==> config.mk <==
export PLATFORM = ihp-sg13g2
export DESIGN_NAME = restoring_div_nbit_seq
export DESIGN_NICKNAME = d
export VERILOG_FILES = /design/src/rtl/restoring_div_nbit_seq.sv
export SDC_FILE = /design/constraint.sdc
export NUM_CORES = 1
export LEC_CHECK = 0
export BUFFER_PORTS_ARGS = -buffer_cell sg13g2_buf_2
export CAP_MARGIN = 10
export CORE_MARGIN = 24
export CORE_UTILIZATION = 62
export DETAILED_ROUTE_END_ITERATION = 10
export PLACE_DENSITY = 0.87
export SLEW_MARGIN = 5
export SYNTH_ARGS = -nofsm -noshare
export SYNTH_HDL_FRONTEND = slang
export SYNTH_SLANG_ARGS = --single-unit
==> constraint.sdc <==
create_clock -name clk -period 2.3 [get_ports clk]
set_input_delay 0.575 -clock clk [delete_from_list [all_inputs] [get_ports clk]]
set_output_delay 0.575 -clock clk [all_outputs]
set_load 0.02 [all_outputs]
==> src/rtl/restoring_div_nbit_seq.sv <==
// restoring_div_nbit_seq: unsigned N-bit sequential restoring divider, one quotient bit per clock
// with a start/busy/done handshake and a divide-by-zero flag.
module restoring_div_nbit_seq #(
    parameter int N = 8
) (
    input  logic         clk,
    input  logic         rst_n,
    input  logic         start,
    input  logic [N-1:0] dividend,
    input  logic [N-1:0] divisor,
    output logic         busy,
    output logic         done,
    output logic [N-1:0] quot,
    output logic [N-1:0] rem,
    output logic         dbz
);
    localparam int CW = $clog2(N + 1);

    typedef enum logic {IDLE, RUN} state_t;

    state_t        state_q, state_d;
    logic [N-1:0]  a_q, a_d, qr_q, qr_d, vr_q, vr_d, quot_q, quot_d, rem_q, rem_d;
    logic [N:0]    a_sh, t;
    logic [CW-1:0] cnt_q, cnt_d;
    logic          done_q, done_d, dbz_q, dbz_d;

    // The partial remainder always stays below the divisor, so N bits hold it between steps.
    always_comb begin
        a_sh    = {a_q, qr_q[N-1]};
        t       = a_sh - {1'b0, vr_q};
        state_d = state_q;
        a_d     = a_q;
        qr_d    = qr_q;
        vr_d    = vr_q;
        cnt_d   = cnt_q;
        quot_d  = quot_q;
        rem_d   = rem_q;
        dbz_d   = dbz_q;
        done_d  = 1'b0;
        case (state_q)
            IDLE: begin
                if (start && divisor != '0) begin
                    state_d = RUN;
                    a_d     = '0;
                    qr_d    = dividend;
                    vr_d    = divisor;
                    cnt_d   = CW'(N);
                end else if (start) begin
                    quot_d = '1;
                    rem_d  = dividend;
                    dbz_d  = 1'b1;
                    done_d = 1'b1;
                end
            end
            RUN: begin
                a_d   = t[N] ? a_sh[N-1:0] : t[N-1:0];
                qr_d  = {qr_q[N-2:0], ~t[N]};
                cnt_d = cnt_q - CW'(1);
                if (cnt_q == CW'(1)) begin
                    state_d = IDLE;
                    quot_d  = qr_d;
                    rem_d   = a_d;
                    dbz_d   = 1'b0;
                    done_d  = 1'b1;
                end
            end
            default: state_d = IDLE;
        endcase
    end

    always_ff @(posedge clk or negedge rst_n) begin
        if (!rst_n) begin
            state_q <= IDLE;
            a_q     <= '0;
            qr_q    <= '0;
            vr_q    <= '0;
            cnt_q   <= '0;
            quot_q  <= '0;
            rem_q   <= '0;
            dbz_q   <= 1'b0;
            done_q  <= 1'b0;
        end else begin
            state_q <= state_d;
            a_q     <= a_d;
            qr_q    <= qr_d;
            vr_q    <= vr_d;
            cnt_q   <= cnt_d;
            quot_q  <= quot_d;
            rem_q   <= rem_d;
            dbz_q   <= dbz_d;
            done_q  <= done_d;
        end
    end

    assign busy = (state_q == RUN);
    assign done = done_q;
    assign quot = quot_q;
    assign rem  = rem_q;
    assign dbz  = dbz_q;
endmodule

# After elaboration in Yosys (flattened, before gate mapping)

Index checks and enable logic that the tools add are counted.

Add/subtract/negate cells: 2
Eq/ne operators: 5
Multiplexer cells: 26
Bitwise operators: 2
Reductions and logical operators: 4

Operators with widths:

| operator                                                                 | count |
|---|---|
| 8-bit two-way mux                                                        | 9 |
| 8-bit one-hot mux with 2 select lines                                    | 4 |
| 9-bit by 8-bit subtractor with 9-bit output                              | 1 |
| 1-bit two-way mux                                                        | 8 |
| 4-bit one-hot mux with 2 select lines                                    | 1 |
| 8-bit nonzero test                                                       | 1 |
| 2-bit inequality test (second input constant)                            | 3 |
| 1-bit one-hot mux with 2 select lines                                    | 3 |
| 4-bit by 1-bit == test with 1-bit output (second input constant)         | 1 |
| 4-bit two-way mux                                                        | 1 |
| 4-bit by 1-bit subtractor with 4-bit output (second input constant)      | 1 |
| 3-bit AND reduction                                                      | 1 |
| 2-bit by 1-bit inequality test with 1-bit output (second input constant) | 1 |
| 1-bit inverter                                                           | 2 |
| 2-bit AND reduction                                                      | 1 |
| 1-bit logical AND                                                        | 1 |

Register bits: 47
Bits of input ports: 19
Output and inout bits: 19
Logic and storage cells: 48

# Depth between registers and ports, before layout

Gate-level depths: netlist of run 1.

Depth in word-level cells: 4
Mapped depth: 9
Depth with buffers taken out: 7

# Worst setup path before layout of run 1

OpenSTA, ideal clock, no wires.

Path kind: input-to-reg
Start: in divisor[2]
End: reg qr_q[4]
Setup time: 0.122 ns
Arrival time: 1.451 ns
Required time: 2.178 ns
Setup slack: 0.727 ns
Stages on the path: 7
Cell sequence: nor4_1 > nand2_1 > and2_1 > buf_1 > buf_1 > mux2_1 > mux2_1

Cells in the longest elaborated chain, start to end: 3

RTL lines:

| item                            | RTL line | RTL |
|---|---|---|
| start, declared                 | 10       | `input logic [N-1:0] divisor,` |
| 8-bit nonzero test              | 42       | `if (start && divisor != '0) begin` |
| 1-bit logical AND               | 42       |  |
| 2-bit inequality test (no line) | n/a      |  |
| end signal, assigned            | 85       | `qr_q <= qr_d;` |
| end, declared                   | 22       | `logic [N-1:0] a_q, a_d, qr_q, qr_d, vr_q, vr_d, quot_q, quot_d, rem_q, rem_d;` |

No other way between the ends.
A chain may end at the register's enable or synchronous reset.

# Worst setup path after layout of run 1

Start: reg qr_q[7]
End: reg rem_q[0], in the netlist rem[0]

Cells in the longest elaborated chain, start to end: 4

RTL lines:

| item                                        | RTL line | RTL |
|---|---|---|
| 9-bit by 8-bit subtractor with 9-bit output | 30       | `t = a_sh - {1'b0, vr_q};` |
| 8-bit two-way mux (*)                       | 56       | `a_d = t[N] ? a_sh[N-1:0] : t[N-1:0];` |
| 8-bit two-way mux (*)                       | 59       | `if (cnt_q == CW'(1)) begin` |
| 8-bit one-hot mux with 2 select lines (*)   | 40       | `case (state_q)` |
| end signal, assigned                        | 89       | `rem_q <= rem_d;` |
| end, declared                               | 22       |  |

Every way passes the cells marked *; elsewhere a longest branch is shown, timed or not. The select of a mux whose other input is x is not followed.

==> impl_metrics.json, run 1 <==
{
  "gp_congestion": 0.508,
  "dieArea_sq_um": 18800,
  "worstPathRequired_ns": 2.40,
  "fin_crit_sh": 0.805,
  "critPathKind": "reg -> reg",
  "synth_top_area_frac": 0.467,
  "fmax_mhz": 540,
  "cts_made_buffers": 9,
  "grt_pass1_vias": 2408,
  "wl_metal4_microns": 411,
  "portBuffers": 37,
  "metal2Wirelength_microns": 5120,
  "ys_top_cells_by_area": "dfrbpq_1 47%, mux2_1 6.3%, o21ai_1 6.3%",
  "clockBufferDepth": 2,
  "htreeDepth": 3,
  "std_cell_rows": 22,
  "drt_iter0_markers": 177,
  "antenna_found_initial": 0,
  "grt_use_total": 0.0697,
  "r2r_start": "qr_q[7]",
  "cp-startpoint": "qr_q[7]",
  "synthCells": 314,
  "hold_class": "reg -> reg",
  "status": "finished, final reports clean",
  "worst_pin_slew_ns": 0.268,
  "drc": 0,
  "final-max-slew-violation-count": 0,
  "setup_violations": 0,
  "cts-root-buf": "buf_4",
  "postCtsSetupBuffers": 0,
  "synth.avg_cell_area_sq_um": 15.7,
  "initial_utilization": 0.668,
  "viasPerCell": 6.47,
  "dp_hpwl_microns": 7550,
  "ys_seq_area_frac": 0.467,
  "drtAntennaViolNets": 0,
  "min_from": "quot[2]",
  "ios": 38,
  "metal3_length_microns": 3980,
  "yosys.cell_count.top_type": "dfrbpq_1",
  "final_nets": 393,
  "layout-drive-gt1-share": 0.131,
  "finalHoldViolations": 0,
  "drv_fanout": 0,
  "wl_per_cell_microns": 25.5,
  "grt_pass1_wl_microns": 15400,
  "yosys.area.top_type": "dfrbpq_1",
  "drv_cap": 0,
  "timing.final.crit_period_ns": 1.85,
  "clk_pin_slew_worst_paths_ns": 0.05,
  "die_x_microns": 137,
  "leakage_nw": 150,
  "end_kind": "register",
  "synth-seq-cells": 47,
  "cts_hold_buf": 0,
  "cts_resized": 0,
  "firstDrtPassIters": 4,
  "synth_commonest_cells": "47 x dfrbpq_1, 34 x o21ai_1, 30 x nand2_1",
  "die_h_microns": 137,
  "diodes": 0,
  "synth_cell_types": 31,
  "hold_ws_ns": 0.295,
  "grt_max_degree": 9,
  "ys_warn_count": 1,
  "crit_fanout": 8,
  "slew_headroom": 0.893,
  "tns_ns": 0,
  "overflow": 0,
  "tapCellCount": 0,
  "synth_area_sq_um": 4930,
  "p_per_area_nw_per_um2": 739,
  "skew_ns": 0.00787,
  "vias": 2414,
  "num-fill-cells": 345,
  "core_sq_um": 7380,
  "synth_fp_nets": 333,
  "wl_microns": 9510,
  "rsz0062_at_grt": "false",
  "crit_arrival_ns": 1.96,
  "insertion_delay_ns": 0.23,
  "ys.flop_type": "dfrbpq_1",
  "area_growth_syn_to_layout_pct": 10.7,
  "cts_tree": "done",
  "ir_drop_mv": 5.56,
  "start_kind": "register",
  "cts_num_sinks": 47
}
-- sequential cells by signal (all words and copies together) (netlist names) --
name   cells
a_q        8
qr_q       8
quot       8
rem        8
vr_q       8
cnt_q      4
busy       1
dbz        1
done       1
-- per-stage QoR --
stage | power, mW | utilization | area, sq um | std cells | worst slack [ns]
floorplan | 3.28 | - | 4930 | 314 | 0.727
global placement | 3.67 | 0.721 | 5330 | 363 | 0.534
detailed placement | 3.71 | 0.721 | 5330 | 363 | 0.422
CTS | 4.04 | 0.740 | 5460 | 373 | 0.460
global route | 4.31 | 0.740 | 5460 | 373 | 0.320
finish | 4.03 | 0.740 | 5460 | 373 | 0.448
-- metal layers --
layer | share of wire | global-route usage | vias to the layer above
Metal4 | 0.043 | 0 | 0
Metal3 | 0.42 | 0.101 | 74
Metal2 | 0.54 | 0.187 | 1085
Metal1 | - | - | 1255
Metal5 | 0 | 0 | -
-- critical path, stage by stage (launching register included) --
cell and delay (ns):
dfrbpq_1 0.19, nand2b_2 0.14, a221oi_1 0.26, a21oi_2 0.15, a221oi_1 0.23, xnor2_1 0.29, buf_4 0.20, mux2_1 0.18
o21ai_1 0.08
-- layout make-up --
class,count,area [sq um],share of cell area
clock inverter,1,5.44,0.000997
sequential,47,2300,0.422
timing repair buffer,69,575,0.105
clock buffer,9,131,0.0239
multi-input combinational,223,2320,0.424
inverter,24,131,0.0239
-- worst paths after layout --
check / endpoint / slack (ns) / depth (start not counted)
worst max-delay path: rem[0] / 0.45 / 8
worst min-delay path: quot[2] / 0.29 / 2
worst max register to register: rem[0] / 0.45 / 8
worst min register to register: quot[2] / 0.29 / 2
max in group asynchronous: done / 1.24 / 3
min in group asynchronous: cnt_q[2] / 0.76 / 2
-- layout by cell type (no fill, tap or decap), types with 3 or more instances in the layout --
cell	instances
buf_1	31
a21o_1	7
or3_1	6
o21ai_1	34
mux2_1	17
nand4_1	9
and4_1	4
dfrbpq_1	47
a21oi_1	13
nand2_1	30
buf_4	10
nand2b_1	8
inv_1	25
and3_1	3
nor3_1	18
a221oi_1	6
buf_2	37
nor2_1	18
nand3_1	12
a22oi_1	7
nor4_1	6
nor2b_1	7
xnor2_1	7
-- where the power goes --
part           internal (mW)  switching, mW
clock network          0.145          0.168
logic                  0.800           1.02
registers               1.68          0.221
-- logic make-up after synthesis --
kind of cell,share of synthesized area
mux,0.0625
simple gates,0.240
compound gates,0.140
xor+xnor,0.0265
flops,0.467
buf+inv,0.0633
(Power assumes the default switching activity.)
==> run 2: changes to the inputs <==
CORE_UTILIZATION = 58   (was 62)
PLACE_DENSITY = 0.82   (was 0.87)
clock period = 1.8 ns   (was 2.3 ns; I/O delays follow)
==> impl_metrics.json, run 2 (synthesis results as in run 1) <==
{
  "vias": 2491,
  "dp_hpwl_microns": 7710,
  "cts-root-buf": "buf_4",
  "rr_worst_depth": 9,
  "setup_violations": 0,
  "dp_slack_ns": 0.0966,
  "clk_pin_slew_worst_paths_ns": 0.05,
  "final-max-slew-violation-count": 0,
  "wl_microns": 9750,
  "worstPathRequired_ns": 1.91,
  "multi_input_area_sq_um": 2320,
  "initial_utilization": 0.615,
  "wl_per_cell_microns": 25.4,
  "overflow": 0,
  "status": "finished, final reports clean",
  "die_h_microns": 140,
  "ios": 38,
  "crit_slowest_cell": "a221oi_1",
  "dieArea_sq_um": 19700,
  "finalHoldViolations": 0,
  "tapCellCount": 0,
  "drv_fanout": 0,
  "path_common_cell": "a221oi_1",
  "diodes": 0,
  "timing.final.crit_period_ns": 1.69,
  "ff2ff_setup_slack_ns": 0.11,
  "fmax_mhz": 592,
  "grt_use_total": 0.0701,
  "crit_fanout": 8,
  "crit_end": "rem[2]",
  "path_cells": "nand2b_2, a221oi_1, buf_2, a21oi_2, a221oi_1, xnor2_1, buf_1, and4_1, nor4_1",
  "critPathKind": "reg -> reg",
  "clockBufferDepth": 2,
  "hold_class": "reg -> reg",
  "finalPower_mw": 5.24,
  "skew_ns": 0.00419,
  "worst_pin_slew_ns": 0.379,
  "drc": 0,
  "ir_drop_mv": 10.7,
  "cpPeakStageDelay_ns": 0.23,
  "portBuffers": 37,
  "viasPerCell": 6.49,
  "antenna_found_initial": 0,
  "drt_iter0_markers": 196,
  "ff_latch_area_sq_um": 2300,
  "cp-startpoint": "qr_q[7]",
  "final_common_cell": "dfrbpq_1",
  "grt_pass1_vias": 2484,
  "hold_ws_ns": 0.288,
  "cts_made_buffers": 9,
  "r2r_start": "qr_q[7]",
  "p_per_area_nw_per_um2": 943,
  "grt_pass1_wl_microns": 15600,
  "cts_tree": "done",
  "layout-drive-gt1-share": 0.138,
  "grt_max_degree": 9,
  "slew_headroom": 0.849,
  "firstDrtPassIters": 4,
  "final_nets": 404,
  "fin_crit_sh": 0.938,
  "area_growth_syn_to_layout_pct": 12.8,
  "num-fill-cells": 385,
  "cts_hold_buf": 0,
  "die_x_microns": 140,
  "std_cell_rows": 23,
  "core_sq_um": 8010,
  "drv_cap": 0,
  "htreeDepth": 3,
  "fin_util": 0.694,
  "leakage_nw": 184,
  "drtAntennaViolNets": 0,
  "end_kind": "register",
  "start_kind": "register",
  "gp_congestion": 0.500,
  "reg2reg_to": "rem[2]",
  "mostFrequentLayoutCells": "47 x dfrbpq_1, 40 x buf_2, 38 x buf_1, 34 x o21ai_1, 30 x nand2_1",
  "insertion_delay_ns": 0.23,
  "cts_num_sinks": 47,
  "setup_ws_ns": 0.111,
  "crit_arrival_ns": 1.80
}
## run 2: cell count changes in the layout (fill, tap and decap cells not counted)
cell and change:
buf_8 +1, buf_1 +7, buf_2 +3
## run 2: final cells by class
cell class | instances | share of cell area
Inverter | 24 | 0.0235
Timing Repair Buffer | 80 | 0.122
Sequential cell | 47 | 0.414
Clock buffer | 9 | 0.0235
Multi-Input combinational cell | 223 | 0.417
Clock inverter | 1 | 0.000978
## run 2: repair_timing
| action | in CTS | in global routing |
|---|---|---|
| setup endpoints to repair | 0 | 9 |
| setup buffers | 0 | 3 |
| gates resized for setup | 0 | 0 |
## run 2: layer usage
metal	part of all wire	vias up	track usage	wire length, microns
Metal5	0.00062	-	0	6
Metal4	0.054	2	0	526
Metal3	0.43	95	0.104	4190
Metal2	0.52	1115	0.186	5020
Metal1	-	1279	-	-
## run 2: critical path, delay by kind of cell (launching register included)
family | cells | cell delay (ns)
flops | 1 | 0.19
buf+inv | 2 | 0.34
compound gates | 3 | 0.45
simple gates | 3 | 0.39
xor+xnor | 1 | 0.22
## run 2: worst min path at each step
| stage | from | endpoint | depth (start not counted) |
|---|---|---|---|
| final | rem[6] | rem[6] | 2 |
| after CTS | rem[6] | rem[6] | 2 |
| after global routing | rem[6] | rem[6] | 2 |
| after global placement | rem[6] | rem[6] | 2 |
| after detailed placement | rem[6] | rem[6] | 2 |
| after floorplan | qr_q[5] | qr_q[6] | 2 |
## run 2: where the power goes
group | internal (mW) | total [mW] | switching [mW]
registers | 2.15 | 2.42 | 0.269
clock network | 0.185 | 0.407 | 0.222
logic | 1.06 | 2.42 | 1.36
total | 3.39 | 5.24 | 1.85
## run 2: stage by stage
stage,cell area [sq um],setup TNS (ns),instances
after floorplan,4930,0,314
after global placement,5400,0,371
after detailed placement,5400,0,371
after CTS,5540,0,381
after global routing,5560,-0.0699,384
final,5560,0,384
==> run 3: changes to the inputs <==
CELL_PAD_IN_SITES_DETAIL_PLACEMENT = 0   (was default)
CELL_PAD_IN_SITES_GLOBAL_PLACEMENT = 1   (was default)
CORE_UTILIZATION = 46   (was 58)
PLACE_DENSITY = default   (was 0.82)
PLACE_DENSITY_LB_ADDON = 0.1   (was default)
SLEW_MARGIN = 20   (was 5)
==> impl_metrics.json, run 3 (synthesis results as in run 1) <==
{
  "final_nets": 406,
  "p_per_area_nw_per_um2": 962,
  "fin_util": 0.550,
  "setup_violations": 0,
  "drv_cap": 0,
  "grt_use_total": 0.0622,
  "viasPerCell": 6.32,
  "cpPeakStageDelay_ns": 0.23,
  "use_metal4": 0,
  "r2r_start": "vr_q[3]",
  "diodes": 0,
  "cts_resized": 0,
  "rr_worst_depth": 10,
  "final_common_cell": "dfrbpq_1",
  "worstPathRequired_ns": 1.92,
  "clockBufferDepth": 2,
  "vias": 2438,
  "cts_made_buffers": 9,
  "drtAntennaViolNets": 0,
  "cts_num_sinks": 47,
  "crit_fanout": 7,
  "drt_iter0_markers": 147,
  "mostFrequentLayoutCells": "47 x dfrbpq_1, 42 x buf_2, 39 x buf_1, 34 x o21ai_1, 30 x nand2_1",
  "wl_per_cell_microns": 27.2,
  "critPathKind": "reg -> reg",
  "dieArea_sq_um": 23000,
  "end_kind": "register",
  "skew_ns": 0.00420,
  "initial_utilization": 0.486,
  "cts-root-buf": "buf_4",
  "fin_area_sq_um": 5570,
  "ff_latch_area_sq_um": 2300,
  "grt_pass1_vias": 2491,
  "antenna_found_initial": 0,
  "use_metal2": 0.153,
  "start_kind": "register",
  "metal3_usage": 0.101,
  "finalHoldViolations": 0,
  "std_cell_rows": 26,
  "wl_microns": 10500,
  "htreeDepth": 3,
  "insertion_delay_ns": 0.23,
  "crit_arrival_ns": 1.81,
  "fmax_mhz": 591,
  "portBuffers": 37,
  "overflow": 0,
  "hold_ws_ns": 0.285,
  "fin_cells": 386,
  "leakage_nw": 305,
  "dp_hpwl_microns": 8250,
  "top_usage_layer": "Metal2",
  "path_cells": "inv_1, a221oi_1, buf_2, a21oi_2, a221oi_1, xnor2_1, buf_2, buf_1, and4_1, nor4_1",
  "crit_family": "buffers and inverters",
  "die_x_microns": 152,
  "area_growth_syn_to_layout_pct": 13.0,
  "ff2ff_setup_slack_ns": 0.11,
  "layout-drive-gt1-share": 0.140,
  "postPlaceCellArea_sq_um": 5430,
  "fin_crit_sh": 0.940,
  "timing.final.crit_period_ns": 1.69,
  "drc": 0,
  "drv_fanout": 0,
  "dp_slack_ns": 0.0899,
  "reg2reg_to": "rem[5]",
  "min_path_cells": 2,
  "cts_tree": "done",
  "core_sq_um": 10100,
  "die_h_microns": 152,
  "slew_headroom": 0.841,
  "hold_class": "reg -> reg",
  "ios": 38,
  "gp_congestion": 0.496,
  "multi_input_area_sq_um": 2320,
  "finalPower_mw": 5.36,
  "tns_ns": 0,
  "min_from": "dbz",
  "num-fill-cells": 597,
  "worst_pin_slew_ns": 0.399,
  "ir_drop_mv": 5.90,
  "critPathBufInv": 4,
  "setup_ws_ns": 0.108,
  "final-max-slew-violation-count": 0,
  "crit_slowest_cell": "dfrbpq_1",
  "tapCellCount": 0,
  "status": "finished, final reports clean",
  "grt_pass1_wl_microns": 16400,
  "clk_pin_slew_worst_paths_ns": 0.05,
  "grt_max_degree": 9,
  "firstDrtPassIters": 4,
  "place_inst": 375,
  "hold_end": "dbz"
}
==> run 3: cell types whose count changed in the layout (fill, tap and decap cells not counted), sizes merged <==
cell / previous run / this run
buf: 89 / 91
==> run 3: timing repair <==
item,in CTS,in global routing
setup buffers,0,1
setup endpoints to repair,0,6
hold buffers,0,0
==> run 3: where the power goes <==
part	total [mW]	switching [mW]	internal, mW
sequential	2.43	0.281	2.15
clock	0.417	0.231	0.186
combinational	2.51	1.38	1.13
==> run 3: area by class of cell <==
class                           instances  share of cell area
Sequential cell                        47               0.413
Clock buffer                            9              0.0234
Multi-Input combinational cell        223               0.416
Clock inverter                          1            0.000977
Timing Repair Buffer                   82               0.123
Inverter                               24              0.0234
==> run 3: tightest hold or removal path: stages (launching register included) <==
cell	delay, ns
dfrbpq_1	0.18
inv_1	0.03
a21oi_1	0.04
==> run 3: layer usage <==
layer   routed length (microns)  vias up
Metal1                        -     1281
Metal2                     5530     1109
Metal3                     4700       48
Metal4                      258        0
Metal5                        0        -
==> run 3: worst max path at each step <==
| stage | from | to | slack (ns) | cells past startpoint |
|---|---|---|---|---|
| 2_1_floorplan | qr_q[7] | rem[0] | 0.26 | 8 |
| 3_3_place_gp | divisor[2] | qr_q[6] | 0.13 | 8 |
| 3_5_place_dp | divisor[2] | qr_q[1] | 0.09 | 7 |
| 4_1_cts | vr_q[3] | rem[4] | 0.11 | 9 |
| 5_1_grt | vr_q[3] | rem[2] | -0.03 | 10 |
| 6_report | vr_q[3] | rem[5] | 0.11 | 10 |
